<file path="config.mk">
export PLATFORM = asap7
export DESIGN_NAME = upg_loader
export DESIGN_NICKNAME = d
export VERILOG_FILES = /design/src/rtl/upg_loader.sv
export SDC_FILE = /design/constraint.sdc
export NUM_CORES = 1
export LEC_CHECK = 0
export ABC_CLOCK_PERIOD_IN_PS = 840
export BUFFER_PORTS_ARGS = -buffer_cell BUFx4_ASAP7_75t_R
export CAP_MARGIN = 10
export CORE_MARGIN = 1.2
export CORE_UTILIZATION = 60
export CORNER = BC
export DETAILED_ROUTE_END_ITERATION = 10
export PLACE_DENSITY = 0.9
export SKIP_LAST_GASP = 1
export SLEW_MARGIN = 30
export SYNTH_ARGS = -nofsm -noshare
export SYNTH_HDL_FRONTEND = slang
export SYNTH_SLANG_ARGS = --single-unit
</file>
<file path="constraint.sdc">
# times in ps, capacitances in fF
create_clock -name clk_i -period 840 [get_ports clk_i]
set_input_delay 42 -clock clk_i [delete_from_list [all_inputs] [get_ports clk_i]]
set_output_delay 42 -clock clk_i [all_outputs]
set_load 0.5 [all_outputs]
</file>
<file path="src/rtl/upg_loader.sv">
// rtl/upg_loader.sv - byte-stream boot loader that frames UART bytes into instruction-memory word writes
module upg_loader #(
  parameter int unsigned ADDR_W      = 14,
  parameter int unsigned MAX_WORDS   = 16384,
  parameter int unsigned TIMEOUT_CYC = 1000000
) (
  input  logic              clk_i,
  input  logic              reset_n_i,
  input  logic [7:0]        rx_data_i,
  input  logic              rx_valid_i,
  output logic              upg_rst_o,
  output logic              upg_wen_o,
  output logic [ADDR_W-1:0] upg_adr_o,
  output logic [31:0]       upg_dat_o,
  output logic              upg_done_o,
  output logic              err_o,
  output logic              busy_o
);

  localparam int unsigned TMO_W = $clog2(TIMEOUT_CYC + 1);
  localparam logic [7:0]  SYNC  = 8'hA5;

  typedef enum logic [2:0] {
    S_IDLE,
    S_LEN_LO,
    S_LEN_HI,
    S_DATA,
    S_CSUM,
    S_DONE,
    S_ERR
  } state_t;

  state_t            state_q, state_d;
  logic [7:0]        len_lo_q, len_lo_d;
  logic [15:0]       len_q, len_d;
  logic [15:0]       wcnt_q, wcnt_d;
  logic [1:0]        idx_q, idx_d;
  logic [23:0]       sh_q, sh_d;
  logic [7:0]        csum_q, csum_d;
  logic [TMO_W-1:0]  tmo_q, tmo_d;
  logic [ADDR_W-1:0] adr_q, adr_d;
  logic [31:0]       dat_q, dat_d;
  logic              wen_q, wen_d;
  logic              done_q, done_d;
  logic              err_q, err_d;
  logic              rst_q, rst_d;
  logic              active;
  logic [15:0]       len_rx;

  assign len_rx = {rx_data_i, len_lo_q};

  // Next-state and next-output computation for the framing FSM, including the inter-byte timeout.
  always_comb begin
    state_d  = state_q;
    len_lo_d = len_lo_q;
    len_d    = len_q;
    wcnt_d   = wcnt_q;
    idx_d    = idx_q;
    sh_d     = sh_q;
    csum_d   = csum_q;
    tmo_d    = '0;
    adr_d    = adr_q;
    dat_d    = dat_q;
    wen_d    = 1'b0;
    done_d   = done_q;
    err_d    = err_q;
    active   = (state_q == S_LEN_LO) || (state_q == S_LEN_HI) ||
               (state_q == S_DATA)   || (state_q == S_CSUM);

    // The address advances the cycle after a write so it stays stable during the strobe.
    if (wen_q) begin
      adr_d = adr_q + 1'b1;
    end

    case (state_q)
      S_IDLE, S_DONE, S_ERR: begin
        if (rx_valid_i && (rx_data_i == SYNC)) begin
          state_d = S_LEN_LO;
          done_d  = 1'b0;
          err_d   = 1'b0;
          adr_d   = '0;
          csum_d  = '0;
        end
      end
      S_LEN_LO: begin
        if (rx_valid_i) begin
          len_lo_d = rx_data_i;
          state_d  = S_LEN_HI;
        end
      end
      S_LEN_HI: begin
        if (rx_valid_i) begin
          if ((len_rx == 16'd0) || (32'(len_rx) > MAX_WORDS)) begin
            state_d = S_ERR;
            err_d   = 1'b1;
          end else begin
            len_d   = len_rx;
            idx_d   = 2'd0;
            wcnt_d  = 16'd0;
            state_d = S_DATA;
          end
        end
      end
      S_DATA: begin
        if (rx_valid_i) begin
          csum_d = csum_q ^ rx_data_i;
          idx_d  = idx_q + 2'd1;
          if (idx_q == 2'd3) begin
            dat_d = {rx_data_i, sh_q};
            wen_d = 1'b1;
            if (wcnt_q == (len_q - 16'd1)) begin
              state_d = S_CSUM;
            end else begin
              wcnt_d = wcnt_q + 16'd1;
            end
          end else begin
            sh_d[{idx_q, 3'b000} +: 8] = rx_data_i;
          end
        end
      end
      S_CSUM: begin
        if (rx_valid_i) begin
          if (rx_data_i == csum_q) begin
            state_d = S_DONE;
            done_d  = 1'b1;
          end else begin
            state_d = S_ERR;
            err_d   = 1'b1;
          end
        end
      end
      default: state_d = S_IDLE;
    endcase

    // A byte arriving on the expiry cycle takes priority over the timeout.
    if (active && !rx_valid_i) begin
      if (tmo_q == TMO_W'(TIMEOUT_CYC - 1)) begin
        state_d = S_ERR;
        err_d   = 1'b1;
      end else begin
        tmo_d = tmo_q + 1'b1;
      end
    end

    rst_d = !((state_d == S_LEN_LO) || (state_d == S_LEN_HI) ||
              (state_d == S_DATA)   || (state_d == S_CSUM));
  end

  // State and registered-output flops; reset drops every output immediately, mid-frame included.
  always_ff @(posedge clk_i or negedge reset_n_i) begin
    if (!reset_n_i) begin
      state_q  <= S_IDLE;
      len_lo_q <= '0;
      len_q    <= '0;
      wcnt_q   <= '0;
      idx_q    <= '0;
      sh_q     <= '0;
      csum_q   <= '0;
      tmo_q    <= '0;
      adr_q    <= '0;
      dat_q    <= '0;
      wen_q    <= 1'b0;
      done_q   <= 1'b0;
      err_q    <= 1'b0;
      rst_q    <= 1'b1;
    end else begin
      state_q  <= state_d;
      len_lo_q <= len_lo_d;
      len_q    <= len_d;
      wcnt_q   <= wcnt_d;
      idx_q    <= idx_d;
      sh_q     <= sh_d;
      csum_q   <= csum_d;
      tmo_q    <= tmo_d;
      adr_q    <= adr_d;
      dat_q    <= dat_d;
      wen_q    <= wen_d;
      done_q   <= done_d;
      err_q    <= err_d;
      rst_q    <= rst_d;
    end
  end

  assign upg_rst_o  = rst_q;
  assign busy_o     = ~rst_q;
  assign upg_wen_o  = wen_q;
  assign upg_adr_o  = adr_q;
  assign upg_dat_o  = dat_q;
  assign upg_done_o = done_q;
  assign err_o      = err_q;

endmodule

</file>
Word level (Yosys, flattened, before mapping)
Cells that the tools add are included.
{"block": "classes", "shift": 2, "eq_ne": 23, "n_reduce_logical": 25, "n_addsub": 6, "muxes": 46, "magnitude_cmp": 1, "n_div": 0, "bitwise": 4, "n_mul": 0}
{"operator": "16-bit 2-to-1 mux", "n": 5}
{"operator": "14-bit 2-to-1 mux", "n": 3}
{"operator": "20-bit 2-to-1 mux", "n": 2}
{"operator": "16-bit case mux with 2 select lines", "n": 1}
{"operator": "3-bit 2-to-1 mux", "n": 10}
{"operator": "24-bit bitwise mux", "n": 1}
{"operator": "8-bit by 7-bit variable shift with 24-bit output (first input constant)", "n": 1}
{"operator": "8-bit by 7-bit indexed part select with 24-bit output", "n": 1}
{"operator": "20-bit by 1-bit adder with 20-bit output (second input constant)", "n": 1}
{"operator": "20-bit equality test (second input constant)", "n": 1}
{"operator": "16-bit by 1-bit adder with 16-bit output (second input constant)", "n": 1}
{"operator": "16-bit equality test", "n": 1}
{"operator": "16-bit by 15-bit greater-than comparator with 1-bit output (second input constant)", "n": 1}
{"operator": "16-bit logical NOT", "n": 1}
{"operator": "8-bit 2-to-1 mux", "n": 2}
{"operator": "8-bit case mux with 2 select lines", "n": 1}
{"operator": "16-bit by 1-bit subtractor with 16-bit output (second input constant)", "n": 1}
{"operator": "3-bit case mux with 5 select lines", "n": 1}
{"operator": "14-bit by 1-bit adder with 14-bit output (second input constant)", "n": 1}
{"operator": "1-bit 2-to-1 mux", "n": 13}
{"operator": "3-bit by 2-bit equality test with 1-bit output (second input constant)", "n": 4}
{"operator": "3-bit equality test (second input constant)", "n": 4}
{"operator": "2-bit != test (second input constant)", "n": 6}
{"operator": "3-bit AND reduction", "n": 4}
{"operator": "22 further kinds", "n": 40}
{"block": "totals", "latch_bits": 0, "mem_bits_ro": 0, "ramBits": 0, "mem_count": 0, "elab_cells": 121, "reg_bits": 147, "output_inout_bits": 51}

Depth between registers and ports, before layout
Gate-level depths: netlist of the first run.
{"block": "depth", "depth_word": 13, "mapped_depth": 10, "depth_no_buf": 8}

Least setup slack after synthesis of the first run
Ideal clock, no wire load.
{"block": "synth_path", "path_type": "register to register", "start": "register tmo_q[0]", "end": "register tmo_q[19]", "required_ps": 825.5, "path_stages_with_launch": 9, "period_less_slack_ps": 299.8, "path_slack_ps": 540.2, "setup_ps": 14.5, "t_arrival_ps": 285.3, "path_cell_list": "DFFASRHQNx1 -> OR5x2 -> OR5x1 -> OR4x2 -> OR3x2 -> OR4x2 -> OR2x2 -> XNOR2x1 -> AND2x4"}
{"block": "synth_via", "elab_chain_cells": 3}
{"item": "start, declared", "line": "40", "rtl": "logic [TMO_W-1:0] tmo_q, tmo_d;"}
{"item": "start signal, assigned", "line": "174", "rtl": "tmo_q <= tmo_d;"}
{"item": "20-bit by 1-bit adder with 20-bit output / 20-bit equality test (equally long branches)", "line": "141, 137"}
{"item": "20-bit 2-to-1 mux (*)", "line": "137", "rtl": "if (tmo_q == TMO_W'(TIMEOUT_CYC - 1)) begin"}
{"item": "20-bit 2-to-1 mux (*)", "line": "136", "rtl": "if (active && !rx_valid_i) begin"}
{"item": "named net tmo_d[19]", "line": "40"}
Mark *: on every way through the listed nets, which the timed path passes. The rest lies on a longest branch.
A chain may end at the register's enable or synchronous reset.

Final worst setup path of the first run
{"block": "layout_path", "start": "register state_q[2]", "end": "register dat_q[4], in the netlist upg_dat_o[4]"}
{"block": "layout_via", "elab_chain_cells": 2}
{"item": "start, declared", "line": "33", "rtl": "state_t state_q, state_d;"}
{"item": "start signal, assigned", "line": "167", "rtl": "state_q <= state_d;"}
{"item": "3-bit by 2-bit equality test with 1-bit output", "line": "75", "rtl": "case (state_q)"}
{"item": "3-bit AND reduction (no source line)"}
{"item": "end signal, assigned", "line": "176", "rtl": "dat_q <= dat_d;"}
{"item": "end, declared", "line": "42", "rtl": "logic [31:0] dat_q, dat_d;"}
No other way between the ends.

==> out/metrics.yaml, run 1 <==
sta:
  fin_skew_ps: 4.35
  slew-limit-headroom_pct: 36.5
  max_freq_ghz: 2.89
  finalMaxSlewViolations: 0
  fin_setup_tns_ps: 0
  finalSetupViolCount: 0
  tightest_slew_ps: 203
  fin_hold_ws_ps: -5.09
  hold_viol_final: 5
  rsz0062_at_grt: "false"
  min_period_ps: 346
  finalCritPeriodShare_pct: 41.2
logic_synthesis:
  async_flop_share_pct: 100
  ys_seq_area_share_pct: 50.3
  synth_common_cells: "147 x DFFASRHQNx1, 86 x INVx1, 74 x AO21x1"
  synth_area_per_cell_sq_um: 0.148
  synthesis.area_sq_um: 111
  synthCells: 749
  synth_cell_type_count: 39
  ys.flop_type: "DFFASRHQNx1"
  synth.most_common_cell: "DFFASRHQNx1"
  synth.largest_area_cell: "DFFASRHQNx1"
  netlist.area_leader.share_pct: 50.3
  ys_top_cells_by_area: "DFFASRHQNx1 50%, AO21x1 5.8%, NOR2x1 4.3%"
  yosys_warnings: 1
  ys_ff_latch: 147
placement:
  dp.cells: 1016
  routabilityCongestion: 0.563
  portBuffers: 61
  hpwl_um: 1380
worst_setup_path:
  critPathBufInv: 3
  required_ps: 888
  crit_family: "buffers and inverters"
  ff2ff_setup_slack_ps: 494
  critPathKind: "flip-flop to flip-flop"
  worstPathCellList: "INVx1 > OR3x1 > OR3x1 > INVx1 > BUFx3 > OA21x2"
  ff2ff_path_depth: 6
  worst_setup_path_end_kind: "flip-flop"
  r2r-start: "state_q[2]$_DFF_PN0_"
  cpPeakStageDelay_ps: 59
  slowest_stage: "DFFASRHQNx1"
  cp.arrival_ps: 394
  r2r_end: "upg_dat_o[4]$_DFFE_PN0P_"
  cp-start-kind: "flip-flop"
  cp_max_fo: 46
clock_network:
  clk_latency_ps: 64
  cts_tree: "done"
  h-tree-depth: 4
  clock_sinks: 147
  cts-hold-fix-buffers: 0
  clock-root-buffer: "BUFx4"
  cts_setup_buffers: 0
  clock_path_buffers: 2
  cts_resized: 0
  clk_pin_slew_ps: 13
  cts_made_buffers: 17
pwr:
  p_sw_share_pct: 32.9
  seq_power_share_pct: 42.7
  comb_power_share_pct: 28.0
  total_leakage_power_nw: 64.5
  power_frac_clock_pct: 29.3
  power_density_nw_per_um2: 6700
  ir_drop_mv: 2.20
  p_int_uw: 580
  power.switching_uw: 284
floorplanning:
  io_pins: 62
  die_x_um: 16.0
  dieHeight_um: 16.0
  core_area_sq_um: 179
  num_rows: 49
  dieArea_sq_um: 256
  initial_core_util_pct: 62.0
status:
  status: "finished, violations left"
  violations: "negative hold slack"
grt:
  grt_pass1_vias: 6664
  grtUsageTotal_pct: 9.46
  grt_max_degree: 81
  grt_overflow: 0
  grt_pass1_wl_um: 3230
finish:
  num-fill-cells: 808
  syn_to_final_growth_pct: 16.3
  fin_nets: 948
  post-route-util_pct: 72.1
  drive_above_1_share_pct: 25.7
  diodes: 0
  fin_cells: 1048
drt:
  avgRoutedWirePerCell_um: 1.87
  drc: 0
  drtAntennaViolNets: 0
  vias: 7247
  wl_m4_um: 251
  via_per_inst: 6.92
  wl_m3_um: 996
  highest_layer: "M5"
  dr.pass1.iters: 4
  initialDrtViolationCount: 274
  m2_length_um: 665
  drt_wl_total_um: 1960
flow_run:
  drv_cap: 0
hold_path:
  hp-class: "input pin to asynchronous set/reset pin"
-- cell families after synthesis --
kind of cell | after synthesis | synth area share, %
AOI/OAI and AO/OA | 152 | 13.9
adders and majority gates | 3 | 0.355
and+or+nand+nor | 280 | 23.5
buffers and inverters | 126 | 6.15
other | 1 | 0.0395
DFF | 147 | 50.3
xor gates and xnor gates | 40 | 5.80
-- per-stage QoR --
stage                     worst slack (ps)  total power [mW]  instance area (sq um)
final                                  494             0.863                    129
after global routing                   490             0.887                    129
after CTS                              504             0.865                    129
after detailed placement               508             0.612                    123
after global placement                 513             0.608                    123
after floorplan                        540             0.575                    117
-- layout make-up --
cell class | instances | area, sq um | share of cell area, %
Sequential cell | 147 | 55.7 | 43.3
Tie cell | 147 | 6.43 | 4.99
Clock inverter | 12 | 1.56 | 1.21
Clock buffer | 20 | 3.89 | 3.02
Inverter | 86 | 3.76 | 2.92
Tap cell | 98 | 2.86 | 2.22
Multi-Input combinational cell | 475 | 48.2 | 37.4
Timing Repair Buffer | 63 | 6.40 | 4.97
-- state kept, by name, summed over array words and instances (netlist names) --
signal	flops
csum_q	8
err_o	1
idx_q	2
len_lo_q	8
len_q	16
sh_q	24
state_q	3
tmo_q	20
upg_adr_o	14
upg_dat_o	32
upg_done_o	1
upg_rst_o	1
upg_wen_o	1
wcnt_q	16
-- metal layers --
metal,GRT usage [%],vias up
M7,0,-
M6,0,0
M5,2.55,0
M4,2.70,47
M3,19.0,522
M2,22.2,3979
M1,-,2699
-- power by group through the flow --
stage,sequential [mW],clock (mW),combinational [mW]
2_1_floorplan,0.359,0,0.216
3_3_place_gp,0.372,0,0.236
3_5_place_dp,0.372,0,0.240
4_1_cts,0.369,0.255,0.241
5_1_grt,0.373,0.262,0.252
6_report,0.369,0.253,0.242
-- cells in the final DEF, fill, tap and decap left out, types with 6 or more instances in the layout --
master | netlist | final
TIEHIx1 | 1 | 147
XOR2x2 | 23 | 23
DFFASRHQNx1 | 147 | 147
OR4x1 | 6 | 6
OR3x1 | 22 | 22
OR2x2 | 18 | 18
AOI21x1 | 12 | 12
AND4x1 | 16 | 16
AND2x2 | 37 | 37
XNOR2x2 | 16 | 16
INVx1 | 86 | 86
BUFx4 | 0 | 62
NAND2x1 | 53 | 53
NOR2x1 | 55 | 55
OA21x2 | 29 | 29
BUFx10 | 0 | 16
OAI21x1 | 14 | 14
OA211x2 | 11 | 11
AO21x1 | 74 | 74
AND5x1 | 7 | 7
INVx5 | 0 | 6
AND3x1 | 45 | 45
-- how the worst max path moves through the flow --
stage	cells after the start	to	slack (ps)	from
5_1_grt	8	wcnt_q[1]$_DFFE_PN0P_	490	len_q[0]$_DFFE_PN0P_
3_5_place_dp	8	wcnt_q[1]$_DFFE_PN0P_	508	len_q[0]$_DFFE_PN0P_
3_3_place_gp	8	wcnt_q[1]$_DFFE_PN0P_	513	len_q[0]$_DFFE_PN0P_
2_1_floorplan	8	tmo_q[19]$_DFF_PN0_	540	tmo_q[0]$_DFF_PN0_
6_report	6	upg_dat_o[4]$_DFFE_PN0P_	494	state_q[2]$_DFF_PN0_
4_1_cts	8	wcnt_q[1]$_DFFE_PN0P_	504	len_q[0]$_DFFE_PN0P_
-- worst reg2reg max path: stages, from the launching register on --
cell and delay, ps:
DFFASRHQNx1 59, INVx1 25, OR3x1 53, OR3x1 48, INVx1 40, BUFx3 49
OA21x2 57
No activity file was read; power rests on OpenSTA's default activity.
==> inputs of run 2 (changes only) <==
--- a/config.mk
+++ b/config.mk
@@ -5,14 +5,15 @@
 export SDC_FILE = /design/constraint.sdc
 export NUM_CORES = 1
 export LEC_CHECK = 0
-export ABC_CLOCK_PERIOD_IN_PS = 840
+export ABC_AREA = 1
+export ABC_CLOCK_PERIOD_IN_PS = 310
 export BUFFER_PORTS_ARGS = -buffer_cell BUFx4_ASAP7_75t_R
 export CAP_MARGIN = 10
 export CORE_MARGIN = 1.2
-export CORE_UTILIZATION = 60
+export CORE_UTILIZATION = 55
 export CORNER = BC
 export DETAILED_ROUTE_END_ITERATION = 10
-export PLACE_DENSITY = 0.9
+export PLACE_DENSITY = 0.87
 export SKIP_LAST_GASP = 1
 export SLEW_MARGIN = 30
 export SYNTH_ARGS = -nofsm -noshare
==> constraint.sdc (replaced) <==
# times in ps, capacitances in fF
create_clock -name clk_i -period 310 [get_ports clk_i]
set_input_delay 15.5 -clock clk_i [delete_from_list [all_inputs] [get_ports clk_i]]
set_output_delay 15.5 -clock clk_i [all_outputs]
set_load 0.5 [all_outputs]
==> out/metrics.yaml, run 2 <==
clock_network:
  clock_path_buffers: 2  # unchanged
  clk_latency_ps: 63  # about the same
  clk_pin_slew_ps: 13  # about the same
  cts_tree: "done"
  cts_made_buffers: 17  # unchanged
  clock-root-buffer: "BUFx4"
  clock_sinks: 147  # unchanged
  h-tree-depth: 4  # unchanged
logic_synthesis:
  synth.most_common_cell: "DFFASRHQNx1"
  yosys_warnings: 1  # unchanged
  synthCells: 914  # +22%
  synthesis.area_sq_um: 124  # +12%
  async_flop_share_pct: 100  # unchanged
  ys_top_cells_by_area: "DFFASRHQNx1 45%, NOR2x1 9.1%, NAND2x1 7.2%"
  synth_cell_type_count: 29  # -26%
  ys.flop_type: "DFFASRHQNx1"
  netlist.area_leader.share_pct: 44.9  # -5.4 points
  synth.largest_area_cell: "DFFASRHQNx1"
  ys_ff_latch: 147  # unchanged
  ys_seq_area_share_pct: 44.9  # -5.4 points
  synth_area_per_cell_sq_um: 0.136  # -8.2%
  synth_common_cells: "147 x DFFASRHQNx1, 142 x INVx1, 129 x NOR2x1"
hold_path:
  hp-class: "input pin to flip-flop"
worst_setup_path:
  critPathKind: "flip-flop to flip-flop"
  cp.arrival_ps: 354  # -40 ps
  cp-start-kind: "flip-flop"
  required_ps: 366  # -522 ps
  cp_max_fo: 13  # -72%
  worst_setup_path_end_kind: "flip-flop"
drt:
  via_per_inst: 6.59  # -4.7%
  dr.pass1.iters: 4  # unchanged
  drt_wl_total_um: 2350  # +20%
  drc: 0  # unchanged
  drtAntennaViolNets: 0  # unchanged
  vias: 8370  # +15%
  initialDrtViolationCount: 185  # -32%
  avgRoutedWirePerCell_um: 1.85  # -1.1%
sta:
  fin_skew_ps: 4.75  # +0.404 ps
  finalMaxSlewViolations: 0  # unchanged
  tightest_slew_ps: 138  # -65.0 ps
  finalCritPeriodShare_pct: 96.2  # +55 points
  fin_setup_tns_ps: 0  # unchanged
  min_period_ps: 298  # -47.7 ps
  hold_viol_final: 0  # -5
  slew-limit-headroom_pct: 56.8  # +20 points
  max_freq_ghz: 3.35  # +16%
  finalSetupViolCount: 0  # unchanged
finish:
  drive_above_1_share_pct: 19.2  # -6.5 points
  fin_nets: 1158  # +22%
  largest_register_ffs: 32  # unchanged
  syn_to_final_growth_pct: 18.3
  diodes: 0  # unchanged
  layout_common_cells: "147 x DFFASRHQNx1, 147 x TIEHIx1, 142 x INVx1, 129 x NOR2x1, 102 x NAND2x1"
pwr:
  power_frac_clock_pct: 20.3  # -9.0 points
  seq_power_share_pct: 34.4  # -8.3 points
  power_mw: 3.46  # +300%
  total_leakage_power_nw: 74.6  # +16%
  power.switching_mw: 1.36  # +380%
  p_int_mw: 2.09  # +260%
  ir_drop_mv: 6.88  # +210%
  power_density_nw_per_um2: 23500  # +250%
  p_sw_share_pct: 39.4  # +6.6 points
  comb_power_share_pct: 45.3  # +17 points
placement:
  routabilityCongestion: 0.558  # -0.82%
  hpwl_um: 1660  # +21%
  portBuffers: 61  # unchanged
grt:
  grt_max_degree: 49  # -40%
  grt_pass1_wl_um: 3850  # +19%
  grtUsageTotal_pct: 9.68  # +0.22 points
  grt_overflow: 0  # unchanged
  grt_pass1_vias: 7823  # +17%
floorplanning:
  core_area_sq_um: 222  # +24%
  dieArea_sq_um: 304  # +19%
  io_pins: 62  # unchanged
  initial_core_util_pct: 55.9  # -6.1 points
  dieHeight_um: 17.4  # +9.0%
  die_x_um: 17.4  # +9.0%
  num_rows: 55  # +12%
status:
  status: "completed"
flow_run:
  drv_cap: 0  # unchanged
==> run 2: cell types whose count changed in the layout (fill, tap and decap cells not counted), sizes merged, moves of 16 or more <==
cell   delta
AND2     -19
AO21     +22
BUF      +44
INV      +56
NAND2    +53
NAND3    +16
NOR2     +76
OAI21    +34
OR2      -20
OR3      -23
==> run 2: worst max-delay path, stage by stage, from the launching register on <==
cell and delay [ps]:
DFFASRHQNx1 49, NAND2x1 23, NOR2x2 22, BUFx3 22
NAND2x1 12, XOR2x2 27, NOR2x1 8, NAND2x1 10
NOR3x1 10, NAND2x1 19, OAI21x1 10, AOI21x1 13
BUFx4f 25, INVx3 15, NAND2x1 13, OAI21x1 10
==> run 2: cell type report <==
cell class | count | area, sq um
clock buffer | 19 | 3.78
clock inverter | 13 | 2.39
fill | 1062 | 75.2
inverter | 144 | 6.34
multi-input combinational | 582 | 58.9
sequential | 147 | 55.7
tap | 110 | 3.21
tie | 147 | 6.43
timing repair buffer | 108 | 10.1
==> run 2: repair_timing <==
item                                   CTS  global route
endpoints found under the hold margin  127             1
resized for setup                        0             1
hold buffers                            21             1
setup endpoints to repair                0             4
setup buffers                            0             4
==> run 2: metrics by stage <==
stage	hold slack, ps	setup slack, ps	instance area, sq um	instances	util (%)
finish	4.65	11.8	147	1270	66.1
global route	3.32	-0.563	147	1270	66.1
CTS	1.65	8.18	146	1265	65.9
detailed placement	39.3	11.2	139	1212	62.5
global placement	38.9	17.8	139	1212	62.5
floorplan	-10.3	8.77	131	1060	-
==> run 2: cell families after synthesis <==
logic type | share of synthesized area (%)
AND/OR/NAND/NOR | 28.1
AO/OA/AOI/OAI | 14.9
buffers and inverters | 7.60
flip-flops | 44.9
XOR/XNOR | 4.52
other | 0.0352
==> run 2: worst paths after layout <==
path	startpoint	end	cells past startpoint	slack (ps)
setup / recovery	len_q[3]$_DFFE_PN0P_	wcnt_q[14]$_DFFE_PN0P_	15	12
hold / removal	rx_data_i[0]	len_q[8]$_DFFE_PN0P_	5	5
setup reg to reg	len_q[3]$_DFFE_PN0P_	wcnt_q[14]$_DFFE_PN0P_	15	12
hold reg to reg	csum_q[0]$_DFFE_PN0P_	csum_q[0]$_DFFE_PN0P_	1	40
max in group asynchronous	reset_n_i	sh_q[6]$_DFFE_PN0P_	6	203
min in group asynchronous	reset_n_i	sh_q[13]$_DFFE_PN0P_	5	15
==> run 2: power groups by stage <==
stage / combinational [mW] / sequential (mW) / clock, mW
after floorplan: 1.32 / 1.16 / 0
after global placement: 1.52 / 1.20 / 0
after detailed placement: 1.53 / 1.20 / 0
after CTS: 1.55 / 1.19 / 0.704
after global routing: 1.63 / 1.21 / 0.727
final: 1.57 / 1.19 / 0.701
==> run 2: routing by layer <==
layer,wire [um],GRT usage (%),vias to the layer above
M5,35,1.67,0
M1,-,-,3212
M4,273,2.05,50
M3,1250,20.8,540
M6,0,0,0
M7,0,0,-
M2,792,22.5,4568
